Note: the PDK is modified. The flow below ran on IHP SG13G2 with a modified .lib file, in which the cells' delays, pin capacitances and power were randomly rescaled. The results are therefore not those of the original IHP SG13G2. The other PDK files (.lef, .gds, wire RC) are unchanged.

<file path="config.mk">
export PLATFORM = ihp-sg13g2
export DESIGN_NAME = root_host_bridge_flat
export DESIGN_NICKNAME = d
export VERILOG_FILES = /design/src/rtl/root_host_bridge_if.sv /design/src/rtl/root_host_bridge.sv /design/src/flat_wrapper.sv
export SDC_FILE = /design/constraint.sdc
export NUM_CORES = 1
export LEC_CHECK = 0
export BUFFER_PORTS_ARGS = -buffer_cell sg13g2_buf_2
export CORE_UTILIZATION = 42
export DETAILED_ROUTE_END_ITERATION = 12
export LIB_FILES = /design/modified/sg13g2_stdcell_typ_1p20V_25C.lib
export PLACE_DENSITY = 0.65
export REMOVE_ABC_BUFFERS = 1
export SLEW_MARGIN = 5
export SYNTH_ARGS = -nofsm -noshare
export SYNTH_HDL_FRONTEND = slang
export SYNTH_SLANG_ARGS = --single-unit
</file>
<file path="constraint.sdc">
create_clock -name clk -period 1.3 [get_ports clk]
set_input_delay 0.26 -clock clk [delete_from_list [all_inputs] [get_ports clk]]
set_output_delay 0.26 -clock clk [all_outputs]
set_load 0.005 [all_outputs]
</file>
<file path="src/rtl/root_host_bridge_if.sv">
// Bundle of the host command/response, interrupt and root-node request signals.
// The bridge takes the slave view; the host plus root-node environment takes the master view.
interface root_host_bridge_if #(
   parameter int ADDR_WIDTH  = 16,
   parameter int DATA_WIDTH  = 16,
   parameter int RDATA_WIDTH = 16
);
   logic                   cmd_valid;
   logic                   cmd_ready;
   logic                   cmd_write;
   logic [ADDR_WIDTH-1:0]  cmd_addr;
   logic [DATA_WIDTH-1:0]  cmd_data;
   logic                   rsp_valid;
   logic                   rsp_ready;
   logic [RDATA_WIDTH-1:0] rsp_data;
   logic                   irq_pending;
   logic                   irq_clear;
   logic                   write_en;
   logic [ADDR_WIDTH-1:0]  write_addr;
   logic [DATA_WIDTH-1:0]  write_data;
   logic                   write_rdy;
   logic                   read_en;
   logic [ADDR_WIDTH-1:0]  read_addr;
   logic                   read_rdy;
   logic                   read_data_vld;
   logic                   read_data_rdy;
   logic [RDATA_WIDTH-1:0] read_data;
   logic                   interrupt;

   modport slave (
      input  cmd_valid, cmd_write, cmd_addr, cmd_data, rsp_ready, irq_clear,
             write_rdy, read_rdy, read_data_vld, read_data, interrupt,
      output cmd_ready, rsp_valid, rsp_data, irq_pending, write_en, write_addr,
             write_data, read_en, read_addr, read_data_rdy
   );

   modport master (
      output cmd_valid, cmd_write, cmd_addr, cmd_data, rsp_ready, irq_clear,
             write_rdy, read_rdy, read_data_vld, read_data, interrupt,
      input  cmd_ready, rsp_valid, rsp_data, irq_pending, write_en, write_addr,
             write_data, read_en, read_addr, read_data_rdy
   );
endinterface

</file>
<file path="src/rtl/root_host_bridge.sv">
// Host front end for the root node: in-order command FIFO feeding write/read requests,
// credit-protected response FIFO for returned read data, and a sticky interrupt latch.
module root_host_bridge #(
   parameter int ADDR_WIDTH  = 16,
   parameter int DATA_WIDTH  = 16,
   parameter int RDATA_WIDTH = 16,
   parameter int CMD_DEPTH   = 4,
   parameter int RSP_DEPTH   = 4
) (
   input logic               clk,
   input logic               rst_n,
   root_host_bridge_if.slave bus
);
   localparam int CAW   = $clog2(CMD_DEPTH);
   localparam int RAW   = $clog2(RSP_DEPTH);
   localparam int CMD_W = 1 + ADDR_WIDTH + DATA_WIDTH;
   localparam logic [RAW+1:0] RSP_LIMIT = (RAW+2)'(RSP_DEPTH);

   logic [CMD_W-1:0]       cmd_mem_q [CMD_DEPTH];
   logic [CAW:0]           cmd_wptr_q, cmd_rptr_q;
   logic [RDATA_WIDTH-1:0] rsp_mem_q [RSP_DEPTH];
   logic [RAW:0]           rsp_wptr_q, rsp_rptr_q;
   logic [RAW:0]           outstanding_q, outstanding_d;
   logic                   irq_q, irq_d;

   logic                   cmd_empty_s, cmd_full_s, rsp_empty_s, rsp_full_s;
   logic [CMD_W-1:0]       head_s;
   logic                   head_write_s;
   logic [RAW:0]           rsp_count_s;
   logic [RAW+1:0]         credit_sum_s;
   logic                   credit_ok_s;
   logic                   write_en_s, read_en_s;
   logic                   cmd_push_s, cmd_pop_s, rd_accept_s, rsp_push_s, rsp_pop_s;

   // Extra pointer MSB separates full from empty when the index bits match.
   assign cmd_empty_s  = (cmd_wptr_q == cmd_rptr_q);
   assign cmd_full_s   = (cmd_wptr_q[CAW] != cmd_rptr_q[CAW]) &&
                         (cmd_wptr_q[CAW-1:0] == cmd_rptr_q[CAW-1:0]);
   assign rsp_empty_s  = (rsp_wptr_q == rsp_rptr_q);
   assign rsp_full_s   = (rsp_wptr_q[RAW] != rsp_rptr_q[RAW]) &&
                         (rsp_wptr_q[RAW-1:0] == rsp_rptr_q[RAW-1:0]);

   assign head_s       = cmd_mem_q[cmd_rptr_q[CAW-1:0]];
   assign head_write_s = head_s[CMD_W-1];
   assign rsp_count_s  = rsp_wptr_q - rsp_rptr_q;
   assign credit_sum_s = {1'b0, outstanding_q} + {1'b0, rsp_count_s};
   assign credit_ok_s  = (credit_sum_s < RSP_LIMIT);

   // Head dispatch decode and next-state for credit counter and interrupt latch.
   always_comb begin
      write_en_s    = 1'b0;
      read_en_s     = 1'b0;
      outstanding_d = outstanding_q;
      irq_d         = irq_q;
      if (!cmd_empty_s) begin
         if (head_write_s) begin
            write_en_s = 1'b1;
         end else begin
            read_en_s = credit_ok_s;
         end
      end else begin
         write_en_s = 1'b0;
      end
      case ({rd_accept_s, rsp_push_s})
         2'b10:   outstanding_d = outstanding_q + (RAW+1)'(1);
         2'b01: begin
            if (outstanding_q != (RAW+1)'(0)) begin
               outstanding_d = outstanding_q - (RAW+1)'(1);
            end else begin
               outstanding_d = outstanding_q;
            end
         end
         default: outstanding_d = outstanding_q;
      endcase
      if (bus.interrupt) begin
         irq_d = 1'b1;
      end else if (bus.irq_clear) begin
         irq_d = 1'b0;
      end else begin
         irq_d = irq_q;
      end
   end

   assign rd_accept_s = read_en_s && bus.read_rdy;
   assign cmd_push_s  = bus.cmd_valid && !cmd_full_s;
   assign cmd_pop_s   = (write_en_s && bus.write_rdy) || rd_accept_s;
   assign rsp_push_s  = bus.read_data_vld && !rsp_full_s;
   assign rsp_pop_s   = !rsp_empty_s && bus.rsp_ready;

   assign bus.cmd_ready     = !cmd_full_s;
   assign bus.write_en      = write_en_s;
   assign bus.read_en       = read_en_s;
   assign bus.write_addr    = head_s[CMD_W-2 -: ADDR_WIDTH];
   assign bus.read_addr     = head_s[CMD_W-2 -: ADDR_WIDTH];
   assign bus.write_data    = head_s[DATA_WIDTH-1:0];
   assign bus.read_data_rdy = !rsp_full_s;
   assign bus.rsp_valid     = !rsp_empty_s;
   assign bus.rsp_data      = rsp_mem_q[rsp_rptr_q[RAW-1:0]];
   assign bus.irq_pending   = irq_q;

   // Pointers, credit counter and interrupt latch.
   always_ff @(posedge clk or negedge rst_n) begin
      if (!rst_n) begin
         cmd_wptr_q    <= '0;
         cmd_rptr_q    <= '0;
         rsp_wptr_q    <= '0;
         rsp_rptr_q    <= '0;
         outstanding_q <= '0;
         irq_q         <= 1'b0;
      end else begin
         if (cmd_push_s) cmd_wptr_q <= cmd_wptr_q + (CAW+1)'(1);
         if (cmd_pop_s)  cmd_rptr_q <= cmd_rptr_q + (CAW+1)'(1);
         if (rsp_push_s) rsp_wptr_q <= rsp_wptr_q + (RAW+1)'(1);
         if (rsp_pop_s)  rsp_rptr_q <= rsp_rptr_q + (RAW+1)'(1);
         outstanding_q <= outstanding_d;
         irq_q         <= irq_d;
      end
   end

   // FIFO storage, cleared on reset so the head outputs never show stale data.
   always_ff @(posedge clk or negedge rst_n) begin
      if (!rst_n) begin
         for (int i = 0; i < CMD_DEPTH; i++) cmd_mem_q[i] <= '0;
         for (int j = 0; j < RSP_DEPTH; j++) rsp_mem_q[j] <= '0;
      end else begin
         if (cmd_push_s) begin
            cmd_mem_q[cmd_wptr_q[CAW-1:0]] <= {bus.cmd_write, bus.cmd_addr, bus.cmd_data};
         end
         if (rsp_push_s) begin
            rsp_mem_q[rsp_wptr_q[RAW-1:0]] <= bus.read_data;
         end
      end
   end
endmodule

</file>
<file path="src/flat_wrapper.sv">
// flat-port wrapper written by rule: the top's interface ports become plain ports
module root_host_bridge_flat 
#(
   parameter int ADDR_WIDTH  = 16,
   parameter int DATA_WIDTH  = 16,
   parameter int RDATA_WIDTH = 16,
   parameter int CMD_DEPTH   = 4,
   parameter int RSP_DEPTH   = 4
)
  (clk, rst_n, bus_cmd_valid, bus_cmd_write, bus_cmd_addr, bus_cmd_data, bus_rsp_ready, bus_irq_clear, bus_write_rdy, bus_read_rdy, bus_read_data_vld, bus_read_data, bus_interrupt, bus_cmd_ready, bus_rsp_valid, bus_rsp_data, bus_irq_pending, bus_write_en, bus_write_addr, bus_write_data, bus_read_en, bus_read_addr, bus_read_data_rdy);
  root_host_bridge_if #(.ADDR_WIDTH(ADDR_WIDTH), .DATA_WIDTH(DATA_WIDTH), .RDATA_WIDTH(RDATA_WIDTH)) bus_i ();
  input logic clk;
  input logic rst_n;
  input wire logic [$bits(bus_i.cmd_valid)-1:0] bus_cmd_valid;
  input wire logic [$bits(bus_i.cmd_write)-1:0] bus_cmd_write;
  input wire logic [$bits(bus_i.cmd_addr)-1:0] bus_cmd_addr;
  input wire logic [$bits(bus_i.cmd_data)-1:0] bus_cmd_data;
  input wire logic [$bits(bus_i.rsp_ready)-1:0] bus_rsp_ready;
  input wire logic [$bits(bus_i.irq_clear)-1:0] bus_irq_clear;
  input wire logic [$bits(bus_i.write_rdy)-1:0] bus_write_rdy;
  input wire logic [$bits(bus_i.read_rdy)-1:0] bus_read_rdy;
  input wire logic [$bits(bus_i.read_data_vld)-1:0] bus_read_data_vld;
  input wire logic [$bits(bus_i.read_data)-1:0] bus_read_data;
  input wire logic [$bits(bus_i.interrupt)-1:0] bus_interrupt;
  output wire logic [$bits(bus_i.cmd_ready)-1:0] bus_cmd_ready;
  output wire logic [$bits(bus_i.rsp_valid)-1:0] bus_rsp_valid;
  output wire logic [$bits(bus_i.rsp_data)-1:0] bus_rsp_data;
  output wire logic [$bits(bus_i.irq_pending)-1:0] bus_irq_pending;
  output wire logic [$bits(bus_i.write_en)-1:0] bus_write_en;
  output wire logic [$bits(bus_i.write_addr)-1:0] bus_write_addr;
  output wire logic [$bits(bus_i.write_data)-1:0] bus_write_data;
  output wire logic [$bits(bus_i.read_en)-1:0] bus_read_en;
  output wire logic [$bits(bus_i.read_addr)-1:0] bus_read_addr;
  output wire logic [$bits(bus_i.read_data_rdy)-1:0] bus_read_data_rdy;
  assign bus_i.cmd_valid = bus_cmd_valid;
  assign bus_i.cmd_write = bus_cmd_write;
  assign bus_i.cmd_addr = bus_cmd_addr;
  assign bus_i.cmd_data = bus_cmd_data;
  assign bus_i.rsp_ready = bus_rsp_ready;
  assign bus_i.irq_clear = bus_irq_clear;
  assign bus_i.write_rdy = bus_write_rdy;
  assign bus_i.read_rdy = bus_read_rdy;
  assign bus_i.read_data_vld = bus_read_data_vld;
  assign bus_i.read_data = bus_read_data;
  assign bus_i.interrupt = bus_interrupt;
  assign bus_cmd_ready = bus_i.cmd_ready;
  assign bus_rsp_valid = bus_i.rsp_valid;
  assign bus_rsp_data = bus_i.rsp_data;
  assign bus_irq_pending = bus_i.irq_pending;
  assign bus_write_en = bus_i.write_en;
  assign bus_write_addr = bus_i.write_addr;
  assign bus_write_data = bus_i.write_data;
  assign bus_read_en = bus_i.read_en;
  assign bus_read_addr = bus_i.read_addr;
  assign bus_read_data_rdy = bus_i.read_data_rdy;
  root_host_bridge #(.ADDR_WIDTH(ADDR_WIDTH), .DATA_WIDTH(DATA_WIDTH), .RDATA_WIDTH(RDATA_WIDTH), .CMD_DEPTH(CMD_DEPTH), .RSP_DEPTH(RSP_DEPTH)) u_core (.clk(clk), .rst_n(rst_n), .bus(bus_i));
endmodule
</file>
<file path="ihp-sg13g2_excerpts/config.mk">
# From ihp-sg13g2/config.mk (excerpt)
# A value set with ?= is a default, which the design's own settings replace.
export DONT_USE_CELLS += \
sg13g2_lgcp_1 \
sg13g2_sighold \
sg13g2_slgcp_1 \
sg13g2_dfrbp_2
export IO_PLACER_V ?= Metal2
export IO_PLACER_H ?= Metal3
export MIN_ROUTING_LAYER    ?= Metal2
export MAX_ROUTING_LAYER    ?= Metal5
</file>
<file path="ihp-sg13g2_excerpts/tech.lef">
# From ihp-sg13g2/lef/sg13g2_tech.lef (excerpt)
LAYER Metal1
  TYPE ROUTING ;
  DIRECTION HORIZONTAL ;
  PITCH 0.42 ;
  WIDTH 0.16 ;
END Metal1
LAYER Metal2
  TYPE ROUTING ;
  DIRECTION VERTICAL ;
  PITCH 0.48 ;
  WIDTH 0.20 ;
END Metal2
LAYER Metal3
  TYPE ROUTING ;
  DIRECTION HORIZONTAL ;
  PITCH 0.42 ;
  WIDTH 0.20 ;
END Metal3
LAYER Metal4
  TYPE ROUTING ;
  DIRECTION VERTICAL ;
  PITCH 0.48 ;
  WIDTH 0.20 ;
END Metal4
LAYER Metal5
  TYPE ROUTING ;
  DIRECTION HORIZONTAL ;
  PITCH 0.42 ;
  WIDTH 0.20 ;
END Metal5
# From ihp-sg13g2/lef/sg13g2_stdcell.lef (excerpt)
SITE CoreSite
  CLASS CORE ;
  SIZE 0.48 BY 3.78 ;
END CoreSite
</file>
<file path="ihp-sg13g2_excerpts/setRC.tcl">
# From ihp-sg13g2/setRC.tcl (excerpt)
# kohm/um and pF/um, for estimates until the routed wires are extracted.
set_layer_rc -layer Metal2 -resistance 2.53519E-03 -capacitance 1.69121E-04
set_layer_rc -layer Metal3 -resistance 1.54329E-03 -capacitance 1.82832E-04
set_layer_rc -layer Metal4 -resistance 6.31424E-04 -capacitance 1.66454E-04
set_layer_rc -layer Metal5 -resistance 6.84051E-04 -capacitance 8.57431E-05
set_wire_rc -signal -resistance 2.07259E-03 -capacitance 1.73072E-04
set_wire_rc -clock -resistance 2.48603E-03 -capacitance 1.44812E-04
</file>
<file path="ihp-sg13g2_excerpts/modified/cells.lib">
/* Modified .lib (not the original IHP SG13G2 values) */
/* An excerpt, not the whole library; the values are the modified ones that the flow read. Cells:
   for some kinds of gate, the type with the most instances after synthesis of the first run. Some
   cells of the worst setup path after layout of the first run are included. Some of that path's
   arcs have their delay table, with only the index points near the path's slews and loads. Of an
   arc's conditions, only those that set its delay on the path are kept. The other tables are
   samples, cut to their first index points. Other cells, attributes and tables are omitted. */
/* /design/modified/sg13g2_stdcell_typ_1p20V_25C.lib (modified) */
library (sg13g2_stdcell_typ_1p20V_25C) {
  delay_model : table_lookup;
  capacitive_load_unit (1,pf);
  leakage_power_unit : "1pW";
  time_unit : "1ns";
  voltage_unit : "1V";
  nom_voltage : 1.2;
  power_lut_template (POWER_7x7ds1) {
    variable_1 : input_transition_time;
    variable_2 : total_output_net_capacitance;
  }
  lu_table_template (TIMING_DELAY_7x7ds1) {
    variable_1 : input_net_transition;
    variable_2 : total_output_net_capacitance;
  }
  power_lut_template (passive_POWER_7x1ds1) {
    variable_1 : input_transition_time;
  }
  cell (sg13g2_a21oi_1) {
    area : 9.072;
    cell_leakage_power : 201.48;
    pin (Y) {
      direction : "output";
      function : "!((A1*A2)+B1)";
      timing () {
        related_pin : "A1";
        timing_sense : negative_unate;
        timing_type : combinational;
        cell_rise (TIMING_DELAY_7x7ds1) {
          index_1 ("0.0186, 0.0966, 0.174");
          index_2 ("0.001, 0.0234");
          values ( \
            "0.0408119, 0.155472", \
            "0.0632036, 0.183711", \
            "0.0754608, 0.207453" \
          );
        }
      }
    }
    pin (A1) {
      direction : "input";
      capacitance : 0.00400851;
    }
    pin (A2) {
      direction : "input";
      capacitance : 0.00405582;
    }
    pin (B1) {
      direction : "input";
      capacitance : 0.00382813;
    }
  }
  cell (sg13g2_and2_1) {
    area : 9.072;
    cell_leakage_power : 138.986;
    pin (X) {
      direction : "output";
      function : "(A*B)";
      timing () {
        related_pin : "A";
        timing_sense : positive_unate;
        timing_type : combinational;
        cell_rise (TIMING_DELAY_7x7ds1) {
          index_1 ("0.0186, 0.0966, 0.174");
          index_2 ("0.001, 0.0234");
          values ( \
            "0.0364636, 0.0742951", \
            "0.054168, 0.0925348", \
            "0.065786, 0.104607" \
          );
        }
      }
    }
    pin (A) {
      direction : "input";
      capacitance : 0.0033816;
    }
    pin (B) {
      direction : "input";
      capacitance : 0.00337304;
    }
  }
  cell (sg13g2_buf_1) {
    area : 7.2576;
    cell_leakage_power : 105.904;
    pin (X) {
      direction : "output";
      function : "A";
      timing () {
        related_pin : "A";
        timing_sense : positive_unate;
        timing_type : combinational;
        cell_fall (TIMING_DELAY_7x7ds1) {
          index_1 ("0.0186, 0.0966, 0.174");
          index_2 ("0.001, 0.0234");
          values ( \
            "0.0532253, 0.10897", \
            "0.0863361, 0.143557", \
            "0.106475, 0.165099" \
          );
        }
      }
    }
    pin (A) {
      direction : "input";
      capacitance : 0.00248973;
    }
  }
  cell (sg13g2_dfrbpq_1) {
    area : 48.9888;
    cell_leakage_power : 837.246;
    pin (Q) {
      direction : "output";
      function : "IQ";
    }
    pin (CLK) {
      direction : "input";
      capacitance : 0.00249271;
      internal_power () {
        rise_power (passive_POWER_7x1ds1) {
          index_1 ("0.0186, 0.0966, 0.174");
          values ( \
            "0.0131457, 0.012686, 0.0127174" \
          );
        }
      }
    }
    pin (D) {
      direction : "input";
      capacitance : 0.00127766;
    }
    pin (RESET_B) {
      direction : "input";
      capacitance : 0.00457799;
    }
    ff (IQ,IQN) {
      clear : "RESET_B'";
      clocked_on : "CLK";
      next_state : "D";
    }
  }
  cell (sg13g2_dfrbpq_2) {
    area : 50.8032;
    pin (Q) {
      direction : "output";
      function : "IQ";
      timing () {
        related_pin : "CLK";
        timing_sense : non_unate;
        timing_type : rising_edge;
        cell_fall (TIMING_DELAY_7x7ds1) {
          index_1 ("0.0186, 0.0966, 0.174");
          index_2 ("0.001, 0.0468");
          values ( \
            "0.110085, 0.151252", \
            "0.134886, 0.176005", \
            "0.151594, 0.192709" \
          );
        }
      }
    }
    pin (CLK) {
      direction : "input";
      capacitance : 0.00250115;
    }
    pin (D) {
      direction : "input";
      capacitance : 0.00128095;
    }
    pin (RESET_B) {
      direction : "input";
      capacitance : 0.00461765;
    }
    ff (IQ,IQN) {
      clear : "RESET_B'";
      clocked_on : "CLK";
      next_state : "D";
    }
  }
  cell (sg13g2_inv_1) {
    area : 5.4432;
    cell_leakage_power : 129.157;
    pin (Y) {
      direction : "output";
      function : "!(A)";
      timing () {
        related_pin : "A";
        timing_sense : negative_unate;
        timing_type : combinational;
        cell_rise (TIMING_DELAY_7x7ds1) {
          index_1 ("0.0186, 0.0966");
          index_2 ("0.001, 0.0234, 0.039");
          values ( \
            "0.0143953, 0.0594278, 0.0896959", \
            "0.0278834, 0.0891653, 0.120639" \
          );
        }
      }
    }
    pin (A) {
      direction : "input";
      capacitance : 0.00335492;
    }
  }
  cell (sg13g2_mux2_1) {
    area : 18.144;
    cell_leakage_power : 399.069;
    pin (X) {
      direction : "output";
      function : "(!S*A0)+(S*A1)";
      timing () {
        related_pin : "A0";
        timing_sense : positive_unate;
        timing_type : combinational;
        cell_rise (TIMING_DELAY_7x7ds1) {
          index_1 ("0.0186, 0.0966");
          index_2 ("0.001, 0.0234, 0.039");
          values ( \
            "0.0489904, 0.092782, 0.120308", \
            "0.0710123, 0.11501, 0.142596" \
          );
        }
      }
      internal_power () {
        related_pin : "S";
        rise_power (POWER_7x7ds1) {
          index_1 ("0.0186, 0.0966");
          index_2 ("0.001, 0.0234, 0.039");
          values ( \
            "0.00707988, 0.00737675, 0.0073982", \
            "0.00700864, 0.00729045, 0.007336" \
          );
        }
      }
    }
    pin (A0) {
      direction : "input";
      capacitance : 0.00305861;
    }
    pin (A1) {
      direction : "input";
      capacitance : 0.00317307;
    }
    pin (S) {
      direction : "input";
      capacitance : 0.00555534;
    }
  }
  cell (sg13g2_nand3_1) {
    area : 9.072;
    cell_leakage_power : 154.317;
    pin (Y) {
      direction : "output";
      function : "!(A*B*C)";
      timing () {
        related_pin : "A";
        timing_sense : negative_unate;
        timing_type : combinational;
        cell_rise (TIMING_DELAY_7x7ds1) {
          index_1 ("0.0186, 0.0966");
          index_2 ("0.001, 0.0234, 0.039");
          values ( \
            "0.0222882, 0.0777669, 0.115385", \
            "0.042886, 0.11516, 0.153987" \
          );
        }
      }
    }
    pin (A) {
      direction : "input";
      capacitance : 0.0037437;
    }
    pin (B) {
      direction : "input";
      capacitance : 0.00391234;
    }
    pin (C) {
      direction : "input";
      capacitance : 0.00387292;
    }
  }
  cell (sg13g2_nor4_1) {
    area : 10.8864;
    cell_leakage_power : 101.757;
    pin (Y) {
      direction : "output";
      function : "!(A+B+C+D)";
      timing () {
        related_pin : "A";
        timing_sense : negative_unate;
        timing_type : combinational;
        cell_rise (TIMING_DELAY_7x7ds1) {
          index_1 ("0.0186, 0.0966");
          index_2 ("0.001, 0.0234");
          values ( \
            "0.0787916, 0.260169", \
            "0.0959895, 0.277898" \
          );
        }
      }
    }
    pin (A) {
      direction : "input";
      capacitance : 0.00388277;
    }
    pin (B) {
      direction : "input";
      capacitance : 0.0039039;
    }
    pin (C) {
      direction : "input";
      capacitance : 0.00386403;
    }
    pin (D) {
      direction : "input";
      capacitance : 0.00368237;
    }
  }
  cell (sg13g2_o21ai_1) {
    area : 9.072;
    cell_leakage_power : 255.813;
    pin (Y) {
      direction : "output";
      function : "!((A1+A2)*B1)";
      timing () {
        related_pin : "A1";
        timing_sense : negative_unate;
        timing_type : combinational;
        cell_rise (TIMING_DELAY_7x7ds1) {
          index_1 ("0.0186, 0.0966");
          index_2 ("0.001, 0.0234");
          values ( \
            "0.0374312, 0.125231", \
            "0.053395, 0.143378" \
          );
        }
      }
    }
    pin (A1) {
      direction : "input";
      capacitance : 0.00343898;
    }
    pin (A2) {
      direction : "input";
      capacitance : 0.00340741;
    }
    pin (B1) {
      direction : "input";
      capacitance : 0.00327382;
    }
  }
  cell (sg13g2_or4_2) {
    area : 16.3296;
    cell_leakage_power : 209.205;
    pin (X) {
      direction : "output";
      function : "(A+B+C+D)";
      timing () {
        related_pin : "C";
        timing_sense : positive_unate;
        timing_type : combinational;
        cell_fall (TIMING_DELAY_7x7ds1) {
          index_1 ("0.0186, 0.0966");
          index_2 ("0.001, 0.0468");
          values ( \
            "0.198982, 0.298032", \
            "0.223291, 0.322411" \
          );
        }
      }
    }
    pin (A) {
      direction : "input";
      capacitance : 0.0030815;
    }
    pin (B) {
      direction : "input";
      capacitance : 0.00299416;
    }
    pin (C) {
      direction : "input";
      capacitance : 0.0029562;
    }
    pin (D) {
      direction : "input";
      capacitance : 0.00285367;
    }
  }
  cell (sg13g2_xnor2_1) {
    area : 14.5152;
    cell_leakage_power : 188.924;
    pin (Y) {
      direction : "output";
      function : "!(A^B)";
      internal_power () {
        related_pin : "B";
        rise_power (POWER_7x7ds1) {
          index_1 ("0.0186, 0.0966");
          index_2 ("0.001, 0.0234");
          values ( \
            "0.00644327, 0.0064165", \
            "0.00617015, 0.00629785" \
          );
        }
      }
    }
    pin (A) {
      direction : "input";
      capacitance : 0.00556557;
    }
    pin (B) {
      direction : "input";
      capacitance : 0.00503743;
    }
  }
  cell (sg13g2_xor2_1) {
    area : 14.5152;
    pin (X) {
      direction : "output";
      function : "(A^B)";
      timing () {
        related_pin : "B";
        timing_sense : positive_unate;
        timing_type : combinational;
        when : "!A";
        cell_fall (TIMING_DELAY_7x7ds1) {
          index_1 ("0.0186, 0.0966");
          index_2 ("0.001, 0.0234, 0.039");
          values ( \
            "0.0825838, 0.144714, 0.180608", \
            "0.114422, 0.178025, 0.214227" \
          );
        }
      }
    }
    pin (A) {
      direction : "input";
      capacitance : 0.00568782;
    }
    pin (B) {
      direction : "input";
      capacitance : 0.00508425;
    }
  }
}
</file>
# results with the modified .lib
The excerpt's cells in the synthesized netlist of the first run
{"cell_type": "dfrbpq_1", "n": 212, "total_area_um2": 10385.6}
{"cell_type": "mux2_1", "n": 190, "total_area_um2": 3447.4}
{"cell_type": "buf_1", "n": 27, "total_area_um2": 196.0}
{"cell_type": "xnor2_1", "n": 15, "total_area_um2": 217.7}
{"cell_type": "nand3_1", "n": 8, "total_area_um2": 72.6}
{"cell_type": "o21ai_1", "n": 7, "total_area_um2": 63.5}
{"cell_type": "a21oi_1", "n": 6, "total_area_um2": 54.4}
{"cell_type": "and2_1", "n": 6, "total_area_um2": 54.4}
{"cell_type": "inv_1", "n": 4, "total_area_um2": 21.8}
{"cell_type": "nor4_1", "n": 3, "total_area_um2": 32.7}
{"cell_type": "xor2_1", "n": 2, "total_area_um2": 29.0}
{"cell_type": "or4_2", "n": 1, "total_area_um2": 16.3}
{"cell_type": "other types (21)", "n": 122, "total_area_um2": 2763.3}
{"cell_type": "all cells", "n": 603, "total_area_um2": 17354.7}

Slew, load and delay along the final worst setup path of the first run
Loads are pin plus wire capacitance. Wire resistance can move a delay away from a plain table lookup.
{"block": "layout_launch", "kind": "reg2out", "launch_clk_at_ns": 0.3131}
{"cell_type": "dfrbpq_2", "pins": "CLK->Q", "edges": "rise->fall", "input_wire_delay_ns": 0.0000, "input_transition_ns": 0.0276, "fanout": 4, "load_cap_pF": 0.0243, "cell_delay_ns": 0.1336, "out_arrival_ns": 0.4467}
{"cell_type": "xor2_1", "pins": "B->X", "edges": "fall->fall", "input_wire_delay_ns": 0.0004, "input_transition_ns": 0.0328, "fanout": 2, "load_cap_pF": 0.0098, "cell_delay_ns": 0.1129, "out_arrival_ns": 0.5600}
{"cell_type": "buf_1", "pins": "A->X", "edges": "fall->fall", "input_wire_delay_ns": 0.0001, "input_transition_ns": 0.0780, "fanout": 1, "load_cap_pF": 0.0056, "cell_delay_ns": 0.0902, "out_arrival_ns": 0.6503}
{"cell_type": "or4_2", "pins": "C->X", "edges": "fall->fall", "input_wire_delay_ns": 0.0001, "input_transition_ns": 0.0289, "fanout": 2, "load_cap_pF": 0.0146, "cell_delay_ns": 0.2316, "out_arrival_ns": 0.8820}
{"cell_type": "buf_8", "pins": "A->X", "edges": "fall->fall", "input_wire_delay_ns": 0.0001, "input_transition_ns": 0.0651, "fanout": 2, "load_cap_pF": 0.0198, "cell_delay_ns": 0.0927, "out_arrival_ns": 0.9749}
{"cell_type": "buf_8", "pins": "A->X", "edges": "fall->fall", "input_wire_delay_ns": 0.0004, "input_transition_ns": 0.0245, "fanout": 1, "load_cap_pF": 0.0072, "cell_delay_ns": 0.0687, "out_arrival_ns": 1.0440}
{"block": "layout_capture", "t_arrival_ns": 1.0441, "t_required_ns": 1.0400, "setup_slack_ns": -0.0041}

# results with the modified .lib
==> out/qor.csv, run 1 <==
stage,metric,value,unit
place,Cell Count Post-Placement,773,
cells_and_area,ratio of cells with drive above 1 in the final layout,28.47,%
cells_and_area,Area Growth Syn to Fin,18.76,%
yosys,largest family of logic cells by synthesized area,multiplexers,
timing,fmax,766.8,MHz
yosys,mux contribution to synthesized area,31.31,%
critical_path,FF-to-FF path depth,9,
place,GPL Wtd Cong,0.5380,
floorplan,TAP cells,0,
drt,Vias/cell,6.755,
cells_and_area,Final nets,873,
timing,final setup TNS,-0.004108,ns
critical_path,Critical Path AT,1.04,ns
yosys,post-synthesis sequential element count,212,
critical_path,slowest CP cell,or4_2,
floorplan,Die Span X,238.3,um
worst_hold_path,WHS Path Cells,2,
timing,clock skew,0.01481,ns
global_route,initial antenna violation count,0,
clocking,# hold bufs at CTS,0,
yosys,"Cell Area, Synth",0.01735,mm2
timing,Final period util,100.3,%
drt,Vias,5505,
critical_path,Setup Crit Path Kind,flip-flop to output port,
drt,number of antenna-violating nets in the routed design,0,
floorplan,Die Span Y,238.3,um
timing,Hold WS,0.09867,ns
place,port buffer count,127,
clocking,Num CTS Buffers,32,
global_route,Total GRT Usage,7.167,%
global_route,largest net degree at the start of global routing,9,
drt,initial DRC count,183,
yosys,Syn Area/Cell,28.78,um2
floorplan,Starting Density,42.77,%
critical_path,Worst path most repeated cell,buf_8,
critical_path,r2r endpoint,u_core.rsp_mem_q[59],
cells_and_area,Ant. Diodes,0,
timing,max-slew violations,0,
clocking,clock latency on the worst-skew pair,0.32,ns
yosys,Compound-Gate Fraction of Synth Area,0.8153,%
floorplan,Core ar.,0.04058,mm2
global_route,first-pass GRT wire length,48.12,mm
critical_path,Reg-to-Reg Start,u_core.rsp_rptr_q[1],
timing,final hold violation count,0,
clocking,"Reg clk slew, reported paths",0.03,ns
critical_path,worst path required time,1.04,ns
critical_path,CP Max Fanout,4,
drt,detail-routed net length per standard cell,38.19,um
power,worst IR drop on VDD,20.07,mV
clocking,CTS Buffer Depth,3,
yosys,Yosys warning count,1,
clocking,clock tree from TritonCTS,built,
critical_path,"critical path, cell by cell","xor2_1, buf_1, or4_2, buf_8, buf_8",
clocking,clk sinks,212,
critical_path,CP top delay family,buffers and inverters,
yosys,post-synthesis simple-gate area fraction,2.969,%
critical_path,CP Launch Point,u_core.rsp_rptr_q[1],
flow_run,Max-cap violations,0,
critical_path,Worst setup endpoint,bus_read_data_rdy,
timing,max-fanout violation count,0,
global_route,aggregate global routing overflow,0,
drt,DRT Pass-1 Iters,4,
status,status,"finished, violations left",
timing,Worst-Margin Slew,0.3266,ns
status,failing checks,negative setup slack,
critical_path,Worst setup EP type,output port,
drt,final WL,31.13,mm
global_route,vias in the first global route,6397,
yosys,dominant synthesized flop cell,dfrbpq_1,
critical_path,Levels on crit path,5,
place,DP HPWL,23.63,mm
yosys,sequential area share after synthesis,59.84,%
floorplan,IO Pins,128,
timing,final setup vio count,1,
timing,Worst Slack Setup Final,-0.004108,ns
yosys,area share of xor/xnor cells in the synthesized design,1.422,%
critical_path,Bufs and invs on worst path,3,
drt,Remaining DRCs,0,
critical_path,CP max stage delay,0.23,ns
cells_and_area,final cell count without fillers,815,
critical_path,R2R setup slack,0.09,ns
yosys,post-synth cell types,33,
power,pwr dens,1575,mW/mm2
clocking,H-tree depth,2,
timing,Period minus WS final,1.304,ns
clocking,CTS Root Cell,buf_8,
timing,RSZ-0062 raised after global routing,true,
power,post-layout power,32.47,mW
power,Leakage,1766,nW
floorplan,die area,0.05678,mm2
worst_hold_path,Hold Crit Class,primary input to flip-flop,
timing,worst relative slew slack,86.97,%
floorplan,# rows,53,
critical_path,Critical Path Start Type,flip-flop,
cells_and_area,fill count,2070,
yosys,post-synthesis instance total,603,
## worst min-delay path by stage
stage	from	endpoint
2_1_floorplan	u_core.outstanding_q[2]	u_core.outstanding_q[2]
3_3_place_gp	u_core.outstanding_q[2]	u_core.outstanding_q[2]
3_5_place_dp	u_core.rsp_mem_q[18]	u_core.rsp_mem_q[18]
4_1_cts	bus_interrupt	u_core.bus.irq_pending
5_1_grt	bus_interrupt	u_core.bus.irq_pending
6_report	bus_interrupt	u_core.bus.irq_pending
## per-layer routing
layer   track usage [%]  routed length, um
Metal5                0                  0
Metal2            17.53              16900
Metal4                0                 55
Metal3            11.73              14170
## sequential cells by signal, summed over array words and instances, names as in the netlist
register	cells
u_core.outstanding_q	3
u_core.cmd_mem_q	132
u_core.cmd_wptr_q	3
u_core.rsp_rptr_q	3
u_core.bus.irq_pending	1
u_core.rsp_mem_q	64
u_core.rsp_wptr_q	3
u_core.cmd_rptr_q	3
## per-stage QoR
step / instance area, um2 / worst slack (ns) / util, %
2_1_floorplan: 16750 / -1.295 / -
3_3_place_gp: 18910 / 0.1043 / 46.59
3_5_place_dp: 18910 / 0.05678 / 46.59
4_1_cts: 20550 / -0.01755 / 50.63
5_1_grt: 20610 / -0.08073 / 50.79
6_report: 20610 / -0.004108 / 50.79
## area by class of cell
cell class / count / area, um2 / area share (%)
flip-flops and latches: 212 / 10400 / 50.44
repair buffers: 237 / 2428 / 11.78
clock buffers: 34 / 1412 / 6.849
multi-input cells: 328 / 6352 / 30.82
inverters: 4 / 21.77 / 0.1056
## repair_timing
item                                   in CTS  in global routing
pin swaps                                   3                  4
endpoints found under the hold margin       0                  0
gates resized for setup                    35                  8
setup endpoints to repair                  65                 71
setup buffers                               4                  4
## synth_stat cells (2+ instances only)
| cell type | instances | area [um2] |
|---|---|---|
| buf_8 | 3 | 70.76 |
| nor3_2 | 2 | 32.66 |
| nand2b_1 | 4 | 36.29 |
| inv_1 | 4 | 21.77 |
| nor2b_1 | 3 | 27.22 |
| xnor2_1 | 15 | 217.7 |
| nand3_1 | 8 | 72.58 |
| buf_2 | 20 | 181.4 |
| and2_1 | 6 | 54.43 |
| buf_4 | 8 | 116.1 |
| and3_1 | 2 | 25.40 |
| nor4_1 | 3 | 32.66 |
| a21oi_1 | 6 | 54.43 |
| nand2_1 | 8 | 58.06 |
| nor2_1 | 2 | 14.52 |
| mux4_1 | 49 | 1867 |
| buf_1 | 27 | 196.0 |
| nand3b_1 | 5 | 63.50 |
| mux2_1 | 190 | 3447 |
| dfrbpq_1 | 212 | 10390 |
| o21ai_1 | 7 | 63.50 |
| nor3_1 | 2 | 18.14 |
| mux2_2 | 6 | 119.8 |
| xor2_1 | 2 | 29.03 |
## cell usage in the layout, fill, tap and decap left out, types with 3 or more instances in the layout
cell type | synthesis | routed
nor2b_1 | 3 | 3
mux2_2 | 6 | 6
xnor2_1 | 15 | 15
buf_16 | 1 | 28
buf_2 | 20 | 147
nand3_1 | 8 | 8
buf_8 | 3 | 29
nand2b_1 | 4 | 4
and2_1 | 6 | 6
nand3b_1 | 5 | 5
dfrbpq_1 | 212 | 206
mux4_1 | 49 | 49
dfrbpq_2 | 0 | 6
o21ai_1 | 7 | 7
a21oi_1 | 6 | 6
buf_1 | 27 | 58
mux2_1 | 190 | 190
inv_1 | 4 | 4
nand2_1 | 8 | 7
buf_4 | 8 | 9
## logic make-up after synthesis
group	after synthesis
buffers and inverters	63
AOI/OAI and AO/OA	15
and+or+nand+nor	51
xor gates and xnor gates	17
DFF	212
muxes	245
## report_power, final
part / switching, mW / internal (mW) / total, mW
clock: 1.83 / 3.96 / 5.79
combinational: 3.78 / 5.62 / 9.41
sequential: 1.30 / 16.0 / 17.3
(Power assumes the default switching activity.)
==> run 2, diff against run 1 <==
--- a/config.mk
+++ b/config.mk
@@ -15,3 +15,4 @@
 export SYNTH_ARGS = -nofsm -noshare
 export SYNTH_HDL_FRONTEND = slang
 export SYNTH_SLANG_ARGS = --single-unit
+export TNS_END_PERCENT = 50
# results with the modified .lib
==> out/qor.csv, run 2 (synthesis results as in run 1) <==
stage,metric,value,unit,change
drt,detail-routed net length per standard cell,38.19,um,about the same
critical_path,FF-to-FF path depth,9,,unchanged
critical_path,"critical path, cell by cell","xor2_1, buf_1, or4_2, buf_8, buf_8",,
timing,Final period util,100.3,%,about the same
place,DP HPWL,23.63,mm,unchanged
critical_path,CP top delay family,buffers and inverters,,
worst_hold_path,min-delay src,bus_interrupt,,
drt,DRT Pass-1 Iters,4,,unchanged
floorplan,Die Span X,238.3,um,unchanged
place,port buffer count,127,,unchanged
floorplan,IO Pins,128,,unchanged
timing,RSZ-0062 raised after global routing,true,,
timing,Period minus WS final,1.304,ns,-0.00002243 ns
global_route,aggregate global routing overflow,0,,unchanged
critical_path,Reg-to-Reg Start,u_core.rsp_rptr_q[1],,
timing,Hold WS,0.09867,ns,-0.0000005000 ns
drt,Remaining DRCs,0,,unchanged
critical_path,Levels on crit path,5,,unchanged
drt,final WL,31.12,mm,about the same
drt,Vias/cell,6.751,,about the same
clocking,Num CTS Buffers,32,,unchanged
critical_path,worst path required time,1.04,ns,about the same
critical_path,Critical Path AT,1.04,ns,about the same
global_route,vias in the first global route,6400,,+0.047%
clocking,clk sinks,212,,unchanged
flow_run,Max-cap violations,0,,unchanged
timing,clock skew,0.01481,ns,+0.0000001000 ns
critical_path,CP max stage delay,0.23,ns,about the same
cells_and_area,ratio of cells with drive above 1 in the final layout,28.47,%,unchanged
timing,max-fanout violation count,0,,unchanged
timing,worst relative slew slack,86.97,%,unchanged
timing,final hold violation count,0,,unchanged
drt,Metal4 WL,60,um,+9.1%
drt,initial DRC count,184,,+0.55%
global_route,Total GRT Usage,7.167,%,unchanged
floorplan,Starting Density,42.77,%,unchanged
status,status,"finished, violations left",,
worst_hold_path,WHS Path Cells,2,,unchanged
timing,fmax,766.8,MHz,about the same
floorplan,TAP cells,0,,unchanged
critical_path,slowest CP cell,or4_2,,
power,post-layout power,32.46,mW,about the same
global_route,initial antenna violation count,0,,unchanged
cells_and_area,fill count,2070,,unchanged
critical_path,Critical Path Start Type,flip-flop,,
timing,max-slew violations,0,,unchanged
critical_path,CP Max Fanout,4,,unchanged
timing,final setup vio count,1,,unchanged
critical_path,CP Launch Point,u_core.rsp_rptr_q[1],,
clocking,CTS Root Cell,buf_8,,
clocking,CTS Buffer Depth,3,,unchanged
drt,Vias,5502,,-0.054%
drt,Metal3 WL,14.18,mm,about the same
timing,Worst Slack Setup Final,-0.004086,ns,+0.00002243 ns
power,worst IR drop on VDD,20.07,mV,unchanged
clocking,clock tree from TritonCTS,built,,
cells_and_area,"commonest non-fill, non-tap cell in the layout",dfrbpq_1,,
power,pwr dens,1575,mW/mm2,about the same
timing,final setup TNS,-0.004086,ns,+0.00002243 ns
cells_and_area,Ant. Diodes,0,,unchanged
critical_path,Bufs and invs on worst path,3,,unchanged
floorplan,Die Span Y,238.3,um,unchanged
status,failing checks,negative setup slack,,
drt,number of antenna-violating nets in the routed design,0,,unchanged
clocking,# hold bufs at CTS,0,,unchanged
clocking,"Reg clk slew, reported paths",0.03,ns,about the same
clocking,H-tree depth,2,,unchanged
critical_path,Worst path most repeated cell,buf_8,,
global_route,largest net degree at the start of global routing,9,,unchanged
worst_hold_path,Hold Crit Class,primary input to flip-flop,,
drt,Metal2 wire length,16.88,mm,about the same
power,Leakage,1766,nW,unchanged
cells_and_area,Final nets,873,,unchanged
cells_and_area,Area Growth Syn to Fin,18.76,%,unchanged
cells_and_area,"leading cell types in the layout, fill and taps excluded","206 x dfrbpq_1, 190 x mux2_1, 147 x buf_2",,
cells_and_area,Util after Layout,50.79,%,unchanged
place,GPL Wtd Cong,0.5380,,unchanged
cells_and_area,Regs by FF count,"u_core.cmd_mem_q (132), u_core.rsp_mem_q (64)",,
global_route,first-pass GRT wire length,48.12,mm,unchanged
cells_and_area,Biggest register,u_core.cmd_mem_q,,
timing,Worst-Margin Slew,0.3266,ns,unchanged
floorplan,Core ar.,0.04058,mm2,unchanged
critical_path,Setup Crit Path Kind,flip-flop to output port,,
floorplan,die area,0.05678,mm2,unchanged
clocking,clock latency on the worst-skew pair,0.32,ns,about the same
floorplan,# rows,53,,unchanged
cells_and_area,max FFs per register,132,,unchanged
critical_path,Worst setup EP type,output port,,
[run 2: report_power, final]
part | internal [mW] | switching (mW) | total, mW
Clock | 3.96 | 1.83 | 5.79
Combinational | 5.62 | 3.78 | 9.40
Sequential | 16.0 | 1.30 | 17.3
[run 2: timing repair]
| action | 4_1_cts | 5_1_grt |
|---|---|---|
| pin swaps | 3 | 4 |
| gates resized for setup | 35 | 8 |
| setup buffers | 4 | 4 |
| setup endpoints to repair | 65 | 71 |
[run 2: final cells by class]
class | count | area, um2 | area share, %
sequential | 212 | 10400 | 50.44
inverter | 4 | 21.77 | 0.1056
clock buffer | 34 | 1412 | 6.849
timing repair buffer | 237 | 2428 | 11.78
multi-input combinational | 328 | 6352 | 30.82
[run 2: path summary, 6_finish.rpt]
kind	to	slack, ns
worst max register to register	u_core.rsp_mem_q[59]	0.09
worst max-delay path	bus_read_data_rdy	-0.004
min in group asynchronous	u_core.cmd_mem_q[46]	0.22
max in group asynchronous	u_core.cmd_mem_q[19]	0.58
worst min register to register	u_core.cmd_mem_q[124]	0.20
worst min-delay path	u_core.bus.irq_pending	0.1
[run 2: stage by stage]
step | setup WS, ns | instance area, um2 | std cells
after floorplan | -1.295 | 16750 | 544
after global placement | 0.1043 | 18910 | 773
after detailed placement | 0.05678 | 18910 | 773
after CTS | -0.01755 | 20550 | 811
after global routing | -0.08073 | 20610 | 815
final | -0.004086 | 20610 | 815
[run 2: routing by layer]
layer / global-route usage (%) / share of wire (%)
Metal5: 0 / 0
Metal4: 0 / 0.19
Metal3: 11.73 / 46
Metal2: 17.53 / 54
==> run 3, diff against run 2 <==
--- a/config.mk
+++ b/config.mk
@@ -10,6 +10,7 @@
 export DETAILED_ROUTE_END_ITERATION = 12
 export LIB_FILES = /design/modified/sg13g2_stdcell_typ_1p20V_25C.lib
 export PLACE_DENSITY = 0.65
+export RECOVER_POWER = 100
 export REMOVE_ABC_BUFFERS = 1
 export SLEW_MARGIN = 5
 export SYNTH_ARGS = -nofsm -noshare
# results with the modified .lib
==> out/qor.csv, run 3 (synthesis results as in run 1) <==
stage,metric,value,unit,change
timing,clock skew,0.01246,ns,-0.002345 ns
place,DP HPWL,23.63,mm,unchanged
cells_and_area,Area Growth Syn to Fin,17.22,%,
timing,max-slew violations,0,,unchanged
critical_path,Critical Path Start Type,flip-flop,,
timing,worst relative slew slack,87.23,%,+0.26 points
clocking,"Reg clk slew, reported paths",0.03,ns,about the same
timing,fmax,767.6,MHz,+0.11%
critical_path,CP max stage delay,0.23,ns,about the same
drt,Vias/cell,6.715,,-0.53%
cells_and_area,"commonest non-fill, non-tap cell in the layout",dfrbpq_1,,
timing,max-fanout violation count,0,,unchanged
place,port buffer count,127,,unchanged
cells_and_area,Regs by FF count,"u_core.cmd_mem_q (132), u_core.rsp_mem_q (64)",,
place,pre-CTS WS,0.05678,ns,unchanged
cells_and_area,"leading cell types in the layout, fill and taps excluded","207 x dfrbpq_1, 190 x mux2_1, 118 x buf_2",,
power,Leakage,1776,nW,+0.53%
place,GPL Wtd Cong,0.5380,,unchanged
floorplan,TAP cells,0,,unchanged
floorplan,IO Pins,128,,unchanged
timing,final setup vio count,1,,unchanged
floorplan,Starting Density,42.77,%,unchanged
drt,detail-routed net length per standard cell,38.20,um,about the same
critical_path,"critical path, cell by cell","xor2_1, buf_1, or4_2, buf_8, buf_8",,
worst_hold_path,Hold Crit Class,primary input to flip-flop,,
power,post-layout power,32.08,mW,-1.2%
global_route,largest net degree at the start of global routing,9,,unchanged
floorplan,# rows,53,,unchanged
critical_path,worst path required time,1.04,ns,about the same
floorplan,Die Span X,238.3,um,unchanged
power,worst IR drop on VDD,17.19,mV,-14%
cells_and_area,fill count,2101,,+1.5%
timing,RSZ-0062 raised after global routing,true,,
timing,final hold violation count,0,,unchanged
global_route,initial antenna violation count,0,,unchanged
clocking,clock latency on the worst-skew pair,0.31,ns,about the same
clocking,CTS Root Cell,buf_8,,
drt,initial DRC count,191,,+3.8%
global_route,Total GRT Usage,7.167,%,unchanged
place,Cell Count Post-Placement,773,,unchanged
drt,DRT Pass-1 Iters,4,,unchanged
global_route,vias in the first global route,6400,,unchanged
timing,Period minus WS final,1.303,ns,-0.001375 ns
critical_path,Critical Path AT,1.04,ns,about the same
drt,final WL,31.14,mm,about the same
clocking,# hold bufs at CTS,0,,unchanged
status,failing checks,negative setup slack,,
timing,Final period util,100.2,%,-0.11 points
global_route,aggregate global routing overflow,0,,unchanged
clocking,Num CTS Buffers,32,,unchanged
critical_path,slowest CP cell,or4_2,,
critical_path,CP Max Fanout,3,,-1
timing,Worst Slack Setup Final,-0.002711,ns,+0.001375 ns
drt,Vias,5473,,-0.53%
global_route,first-pass GRT wire length,48.12,mm,unchanged
critical_path,Worst setup EP type,output port,,
cells_and_area,Ant. Diodes,0,,unchanged
flow_run,Max-cap violations,0,,unchanged
status,status,"finished, violations left",,
cells_and_area,Biggest register,u_core.cmd_mem_q,,
clocking,CTS Buffer Depth,3,,unchanged
clocking,H-tree depth,2,,unchanged
cells_and_area,Final nets,873,,unchanged
place,Placed Area,0.01891,mm2,unchanged
timing,Worst-Margin Slew,0.3201,ns,-0.006498 ns
floorplan,Core ar.,0.04058,mm2,unchanged
clocking,clock tree from TritonCTS,built,,
floorplan,Die Span Y,238.3,um,unchanged
critical_path,Worst path most repeated cell,buf_8,,
cells_and_area,"Design Area, Final",0.02034,mm2,-1.3%
cells_and_area,ratio of cells with drive above 1 in the final layout,22.82,%,-5.6 points
drt,Remaining DRCs,0,,unchanged
cells_and_area,max FFs per register,132,,unchanged
clocking,clk sinks,212,,unchanged
cells_and_area,final cell count without fillers,815,,unchanged
floorplan,die area,0.05678,mm2,unchanged
power,pwr dens,1577,mW/mm2,+0.10%
drt,number of antenna-violating nets in the routed design,0,,unchanged
critical_path,Setup Crit Path Kind,flip-flop to output port,,
## run 3: cell types whose count changed in the layout (fill, tap and decap cells not counted), moves of 3 or more
cell   before  now
buf_4       9    6
buf_8      29   18
buf_1      58  101
buf_2     147  118
## run 3: repair_timing
action / in CTS / in global routing
setup buffers: 4 / 4
endpoints found under the setup margin: 65 / 71
gates cloned: 0 / 0
gates resized for setup: 35 / 8
pin swaps: 3 / 4
## run 3: worst max-delay path, delay by kind of cell, from the launching register on
kind	cells	cell delay, ns
xor+xnor	1	0.12
buf+inv	3	0.25
flops	1	0.13
simple gates	1	0.23
## run 3: final timing paths
path / from / to / slack [ns] / cells after the start
max: u_core.rsp_wptr_q[1] / bus_read_data_rdy / -0.003 / 5
min: bus_interrupt / u_core.bus.irq_pending / 0.1 / 2
max reg2reg: u_core.rsp_wptr_q[1] / u_core.outstanding_q[1] / 0.03 / 9
min reg2reg: u_core.cmd_mem_q[124] / u_core.cmd_mem_q[124] / 0.20 / 1
max in group asynchronous: rst_n / u_core.cmd_mem_q[101] / 0.27 / 4
min in group asynchronous: rst_n / u_core.cmd_mem_q[46] / 0.32 / 1
## run 3: power breakdown
| part | switching, mW | total (mW) | internal [mW] |
|---|---|---|---|
| registers | 1.29 | 17.3 | 16.0 |
| clock network | 1.83 | 5.79 | 3.96 |
| logic | 3.74 | 9.03 | 5.29 |
## run 3: cell type report
| cell class | count | area, um2 | share of cell area [%] |
|---|---|---|---|
| Clock buffer | 34 | 1412 | 6.939 |
| Inverter | 4 | 21.77 | 0.1070 |
| Sequential cell | 212 | 10390 | 51.10 |
| Multi-Input combinational cell | 328 | 6341 | 31.17 |
| Timing Repair Buffer | 237 | 2174 | 10.68 |
## run 3: metal layers
metal   track usage, %  part of all wire, %  up-vias  routed length [um]
Metal3           11.73                   46       22               14180
Metal2           17.53                   54     2587               16870
Metal5               0                    0        -                   0
Metal4               0                 0.29        0                  90
Metal1               -                    -     2864                   -
## run 3: per-stage QoR
step / hold slack, ns / setup TNS, ns / utilization (%)
floorplan: 0.1849 / -154.59 / -
global placement: 0.1938 / 0 / 46.59
detailed placement: 0.1971 / 0 / 46.59
CTS: 0.07515 / -0.04643 / 50.63
global route: 0.07016 / -1.942 / 50.13
finish: 0.09841 / -0.002711 / 50.13
